$ cat config.mk
export PLATFORM = ihp-sg13g2
export DESIGN_NAME = riscv_exu_bru
export DESIGN_NICKNAME = d
export VERILOG_FILES = /design/src/rtl/riscv_exu_bru.sv
export SDC_FILE = /design/constraint.sdc
export NUM_CORES = 1
export LEC_CHECK = 0
export ABC_AREA = 1
export BUFFER_PORTS_ARGS = -buffer_cell sg13g2_buf_4
export CAP_MARGIN = 15
export CORE_ASPECT_RATIO = 1.25
export CORE_UTILIZATION = 35
export CTS_CLUSTER_DIAMETER = 200
export DETAILED_ROUTE_END_ITERATION = 6
export HOLD_SLACK_MARGIN = 0.1
export SLEW_MARGIN = 20
export SYNTH_ARGS = -nofsm -noshare
export SYNTH_HDL_FRONTEND = slang
export SYNTH_SLANG_ARGS = --single-unit
$ cat constraint.sdc
create_clock -name clock -period 5.31 [get_ports clock]
set_input_delay 1.062 -clock clock [delete_from_list [all_inputs] [get_ports clock]]
set_output_delay 1.062 -clock clock [all_outputs]
set_load 0.05 [all_outputs]
$ cat src/rtl/riscv_exu_bru.sv
// Branch/jump resolution unit: resolve register, single-cycle redirect, result FIFO.
// Optional macro RISCV_BRU_MISALIGN_EN: misaligned taken targets retire as exceptions.
module riscv_exu_bru #(
  parameter int XLEN  = 32,
  parameter int SEQ_W = 64,
  parameter int DEPTH = 4
) (
  input  logic             clock,
  input  logic             reset,
  input  logic             in_vld,
  output logic             in_rdy,
  input  logic [7:0]       in_op,
  input  logic [XLEN-1:0]  in_addr,
  input  logic [XLEN-1:0]  in_addr_next,
  input  logic [XLEN-1:0]  in_immed,
  input  logic [4:0]       in_rd,
  input  logic [SEQ_W-1:0] in_seq,
  input  logic [XLEN-1:0]  rs1_data,
  input  logic [XLEN-1:0]  rs2_data,
  output logic             flush,
  output logic [XLEN-1:0]  flush_addr,
  output logic [SEQ_W-1:0] flush_seq,
  output logic             out_vld,
  input  logic             out_rdy,
  output logic             out_wen,
  output logic [4:0]       out_rd,
  output logic [XLEN-1:0]  out_wdata,
  output logic [SEQ_W-1:0] out_seq,
  output logic [XLEN-1:0]  out_pc_wdata,
  output logic             out_exc
);
  localparam int AW = $clog2(DEPTH);
  localparam int CW = AW + 1;

  typedef struct packed {
    logic             exc;
    logic             wen;
    logic [4:0]       rd;
    logic [XLEN-1:0]  wdata;
    logic [SEQ_W-1:0] seq;
    logic [XLEN-1:0]  pc;
  } ent_t;

  logic             s1_vld_q, s1_vld_d;
  logic [7:0]       s1_op_q, s1_op_d;
  logic [XLEN-1:0]  s1_addr_q, s1_addr_d, s1_next_q, s1_next_d, s1_imm_q, s1_imm_d;
  logic [XLEN-1:0]  s1_rs1_q, s1_rs1_d, s1_rs2_q, s1_rs2_d;
  logic [4:0]       s1_rd_q, s1_rd_d;
  logic [SEQ_W-1:0] s1_seq_q, s1_seq_d;

  ent_t             mem_q [DEPTH];
  logic [AW-1:0]    wr_ptr_q, wr_ptr_d, rd_ptr_q, rd_ptr_d;
  logic [CW-1:0]    cnt_q, cnt_d;

  logic             legal, eq, lt, ltu, taken, is_jump, exc, mispred, accept, push, pop;
  logic [XLEN-1:0]  link, jalr_sum, tgt, npc;
  logic [CW-1:0]    occ;
  ent_t             ent, head;

  // Stage-1 resolve, purely combinational off the captured operands
  always_comb begin
    legal    = (s1_op_q != 8'd0) && ((s1_op_q & (s1_op_q - 8'd1)) == 8'd0);
    eq       = (s1_rs1_q == s1_rs2_q);
    lt       = ($signed(s1_rs1_q) < $signed(s1_rs2_q));
    ltu      = (s1_rs1_q < s1_rs2_q);
    taken    = legal && ((s1_op_q[0] && eq)  || (s1_op_q[1] && !eq) ||
                         (s1_op_q[2] && lt)  || (s1_op_q[3] && !lt) ||
                         (s1_op_q[4] && ltu) || (s1_op_q[5] && !ltu) ||
                         s1_op_q[6] || s1_op_q[7]);
    is_jump  = legal && (s1_op_q[6] || s1_op_q[7]);
    link     = s1_addr_q + XLEN'(4);
    jalr_sum = s1_rs1_q + s1_imm_q;
    tgt      = s1_op_q[7] ? {jalr_sum[XLEN-1:1], 1'b0} : (s1_addr_q + s1_imm_q);
    npc      = taken ? tgt : link;
`ifdef RISCV_BRU_MISALIGN_EN
    exc      = taken && (tgt[1:0] != 2'b00);
`else
    exc      = 1'b0;
`endif
    mispred  = legal && !exc && (npc != s1_next_q);

    ent       = '0;
    ent.exc   = exc;
    ent.wen   = is_jump && (s1_rd_q != 5'd0) && !exc;
    ent.rd    = s1_rd_q;
    ent.wdata = is_jump ? link : '0;
    ent.seq   = s1_seq_q;
    ent.pc    = npc;
  end

  // Credit check counts the stage-1 op as already occupying a FIFO slot
  always_comb begin
    occ        = cnt_q + CW'(s1_vld_q);
    flush      = !reset && s1_vld_q && mispred;
    flush_addr = flush ? npc : '0;
    flush_seq  = flush ? (s1_seq_q + SEQ_W'(1)) : '0;
    in_rdy     = !reset && !flush && (occ < CW'(DEPTH));
    accept     = in_vld && in_rdy;
    out_vld    = !reset && (cnt_q != '0);
    pop        = out_vld && out_rdy;
    push       = s1_vld_q && !reset;
    head       = mem_q[rd_ptr_q];

    out_wen      = out_vld ? head.wen   : 1'b0;
    out_rd       = out_vld ? head.rd    : 5'd0;
    out_wdata    = out_vld ? head.wdata : '0;
    out_seq      = out_vld ? head.seq   : '0;
    out_pc_wdata = out_vld ? head.pc    : '0;
    out_exc      = out_vld ? head.exc   : 1'b0;
  end

  always_comb begin
    s1_vld_d  = accept;
    s1_op_d   = s1_op_q;
    s1_addr_d = s1_addr_q;
    s1_next_d = s1_next_q;
    s1_imm_d  = s1_imm_q;
    s1_rs1_d  = s1_rs1_q;
    s1_rs2_d  = s1_rs2_q;
    s1_rd_d   = s1_rd_q;
    s1_seq_d  = s1_seq_q;
    if (accept) begin
      s1_op_d   = in_op;
      s1_addr_d = in_addr;
      s1_next_d = in_addr_next;
      s1_imm_d  = in_immed;
      s1_rs1_d  = rs1_data;
      s1_rs2_d  = rs2_data;
      s1_rd_d   = in_rd;
      s1_seq_d  = in_seq;
    end
    wr_ptr_d = wr_ptr_q + AW'(push);
    rd_ptr_d = rd_ptr_q + AW'(pop);
    cnt_d    = cnt_q + CW'(push) - CW'(pop);
    if (reset) begin
      s1_vld_d = 1'b0;
      s1_op_d  = '0;
      wr_ptr_d = '0;
      rd_ptr_d = '0;
      cnt_d    = '0;
    end
  end

  always_ff @(posedge clock) begin
    s1_vld_q  <= s1_vld_d;
    s1_op_q   <= s1_op_d;
    s1_addr_q <= s1_addr_d;
    s1_next_q <= s1_next_d;
    s1_imm_q  <= s1_imm_d;
    s1_rs1_q  <= s1_rs1_d;
    s1_rs2_q  <= s1_rs2_d;
    s1_rd_q   <= s1_rd_d;
    s1_seq_q  <= s1_seq_d;
    wr_ptr_q  <= wr_ptr_d;
    rd_ptr_q  <= rd_ptr_d;
    cnt_q     <= cnt_d;
    if (push) mem_q[wr_ptr_q] <= ent;
  end

endmodule

==> flow_summary_export.csv <==
group,metric,value,unit
status,outcome,"finished, violations left",
status,violations,"max-fanout violations, negative setup slack",
power,p_per_area,236.5,nW/um^2
yosys,synthCells,5421,
route,wirelength,196.9,mm
route,wl_per_cell,26.90,um
critical_path,reg2reg_slack,0.45,ns
global_routing,globalRouteOverflowTotal,0,
sta,max_freq,163.2,MHz
sta,finalWorstSetupSlack,-0.8192,ns
sta,drv_fanout,1,
sta,holdWs,0.2843,ns
critical_path,critPathMaxFanout,4,
sta,skew,0.01489,ns
cells_and_area,layout-drive-gt1-share,0.1358,
yosys,yosysWarnings,1,
die,start_util,0.3521,
global_routing,grt_pass1_vias,39450,
critical_path,slowest_delay,0.21,ns
global_routing,grt_max_degree,17,
cells_and_area,multi_input_area,32450,sq um
cells_and_area,layout_commonest_cell,"a21oi_1",
critical_path,crit_arrival,5.07,ns
clock_network,cts-root-buf,"buf_16",
sta,hold_viol,0,
sta,tightest_slew,0.7643,ns
die,taps,0,
clock_network,clock_path_buffers,3,
clock_network,clock_latency,0.37,ns
route,ant_nets,0,
placed_design,post_dp_cell_area,89730,sq um
clock_network,cts_made_buffers,115,
placed_design,placedCellCount,6786,
power,ir_drop,8937,uV
cells_and_area,regArea,38280,sq um
sta,setup_viol,96,
job,drv_cap,0,
sta,slew_headroom,0.6952,
die,dieArea,254100,sq um
critical_path,cp_common_cell,"buf_1",
cells_and_area,areaGrowthSynthToFinish,31.25,%
cells_and_area,fillers,13000,
power,p_leak,7999,nW
placed_design,place_ws,-0.1446,ns
critical_path,crit_path_end_kind,"output pin",
yosys,synth-seq-cells,781,
clock_network,clkSinkCount,781,
critical_path,cp_slowest_cell,"dfrbpq_2",
yosys,synth_flop_cell,"dfrbpq_1",
yosys,ys_types,37,
route,viasPerCell,5.546,
placed_design,io_buffer_count,473,
die,die_y,559.3,um
global_routing,grt_first_pass_wirelength,286.3,mm
die,ios,475,
route,drt-metal2-wl,98.43,mm
die,fp-row-count,138,
cells_and_area,layout_common_cells,"a21oi_1, buf_1, tiehi",
critical_path,path_class,"reg2out",
route,wl_metal4,9.096,mm
sta,period_needed,6.129,ns
clock_network,clk_pin_slew_worst_paths,0.03,ns
global_routing,grt_usage,0.09574,
critical_path,cp-start-kind,"register",
critical_path,critPathRequiredTime,4.25,ns
yosys,syn_area,76960,sq um
route,dr.first_iter.drc_count,2332,
global_routing,antenna_found_initial,0,
power,power,23.88,mW
yosys,avgSynthCellArea,14.20,sq um
yosys,yosysSeqAreaShare,0.4971,
sta,period_share,1.154,
route,num_vias,40590,
sta,fin_setup_tns,-16.09,ns
cells_and_area,antennaDiodeCount,0,
clock_network,htreeDepth,4,
min_path,hp-class,"reg2reg",
placed_design,dp_hpwl,150.5,mm
cells_and_area,fin_nets,7546,
die,core,218600,sq um
placed_design,gp_congestion,0.5679,
route,route.metal3.wl,89.22,mm
sta,report.final.slew_viol_count,0,
clock_network,cts_tree,"done",
route,drc,0,
die,die_w,454.4,um
cells_and_area,stdcell_count,7319,
route,first_pass_iters,5,
cells_and_area,fin_util,0.4621,
cells_and_area,fin_area,101000,sq um
sta,rsz0062_at_grt,"yes",
## Yosys cell counts, types with 7 or more instances
cell / instances / area (sq um)
nand2b_1: 255 / 2313
nor2_2: 41 / 446.3
nand2_2: 22 / 239.5
a21o_1: 7 / 88.91
o21ai_1: 447 / 4055
inv_1: 568 / 3092
mux2_1: 46 / 834.6
nor3_1: 68 / 616.9
xor2_1: 18 / 261.3
buf_2: 20 / 181.4
inv_2: 22 / 159.7
buf_1: 327 / 2373
a21oi_1: 872 / 7911
nor2_1: 715 / 5189
xnor2_1: 54 / 783.8
dfrbpq_1: 781 / 38260
nor4_1: 8 / 87.09
nand3_1: 233 / 2114
buf_8: 36 / 849.1
and2_1: 10 / 90.72
and3_1: 14 / 177.8
a22oi_1: 17 / 184.4
nand4_1: 22 / 239.5
nor3_2: 10 / 163.3
nand2_1: 725 / 5262
buf_4: 26 / 377.4
nand3b_1: 8 / 101.6
nor2b_1: 39 / 353.8
## cell type report
class	instances	area share
sequential	781	0.3790
clock buffer	129	0.05793
clock inverter	2	0.0001257
inverter	592	0.03293
tie	782	0.05619
timing repair buffer	1397	0.1526
multi-input combinational	3636	0.3212
## state kept, by name, summed over array words and instances (netlist names)
signal	cells
s1_rs1_q	32
s1_rd_q	5
s1_op_q	8
mem_q	536
s1_addr_q	32
s1_seq_q	64
s1_vld_q	1
wr_ptr_q	2
rd_ptr_q	2
s1_imm_q	32
s1_rs2_q	32
cnt_q	3
s1_next_q	32
## final timing paths
| path | startpoint | to | cells after the start |
|---|---|---|---|
| worst min-delay path | mem_q[0][47] | mem_q[0][47] | 2 |
| worst min register to register | mem_q[0][47] | mem_q[0][47] | 2 |
| worst max register to register | s1_addr_q[3] | s1_addr_q[6] | 50 |
| worst max-delay path | s1_seq_q[1] | flush_seq[22] | 57 |
## per-layer routing
layer,up-vias,share of wire,global-route usage
Metal1,21050,-,-
Metal2,18270,0.50,0.2272
Metal3,1255,0.45,0.1584
Metal4,19,0.046,0.003779
Metal5,-,0.00079,0
## kinds of logic (layout without fill, tap and decap cells)
| logic type | Yosys count | after routing | synth area share |
|---|---|---|---|
| AO/OA/AOI/OAI | 1344 | 1344 | 0.1592 |
| XOR/XNOR | 72 | 72 | 0.01358 |
| buffers and inverters | 1002 | 2120 | 0.09225 |
| flip-flops | 781 | 781 | 0.4971 |
| multiplexers | 46 | 46 | 0.01084 |
| other | 2 | 782 | 0.0001886 |
| AND/OR/NAND/NOR | 2174 | 2174 | 0.2268 |
## where the power goes
part	switching, mW	internal (mW)	total (mW)
sequential	0.700	10.3	11.0
combinational	4.70	2.81	7.51
clock	1.86	3.52	5.38
## worst max-delay path, delay by kind of cell (launching register included)
family,cells,cell delay (ns)
AOI/OAI and AO/OA,1,0.10
DFF,1,0.21
and+or+nand+nor,21,1.67
buffers and inverters,35,2.68
## repair_timing
| action | in CTS | in global routing |
|---|---|---|
| hold buffers | 0 | 0 |
| setup buffers | 263 | 188 |
| gates resized for setup | 186 | 197 |
| setup endpoints to repair | 98 | 179 |
| pin swaps | 63 | 82 |
(Power assumes the default switching activity.)
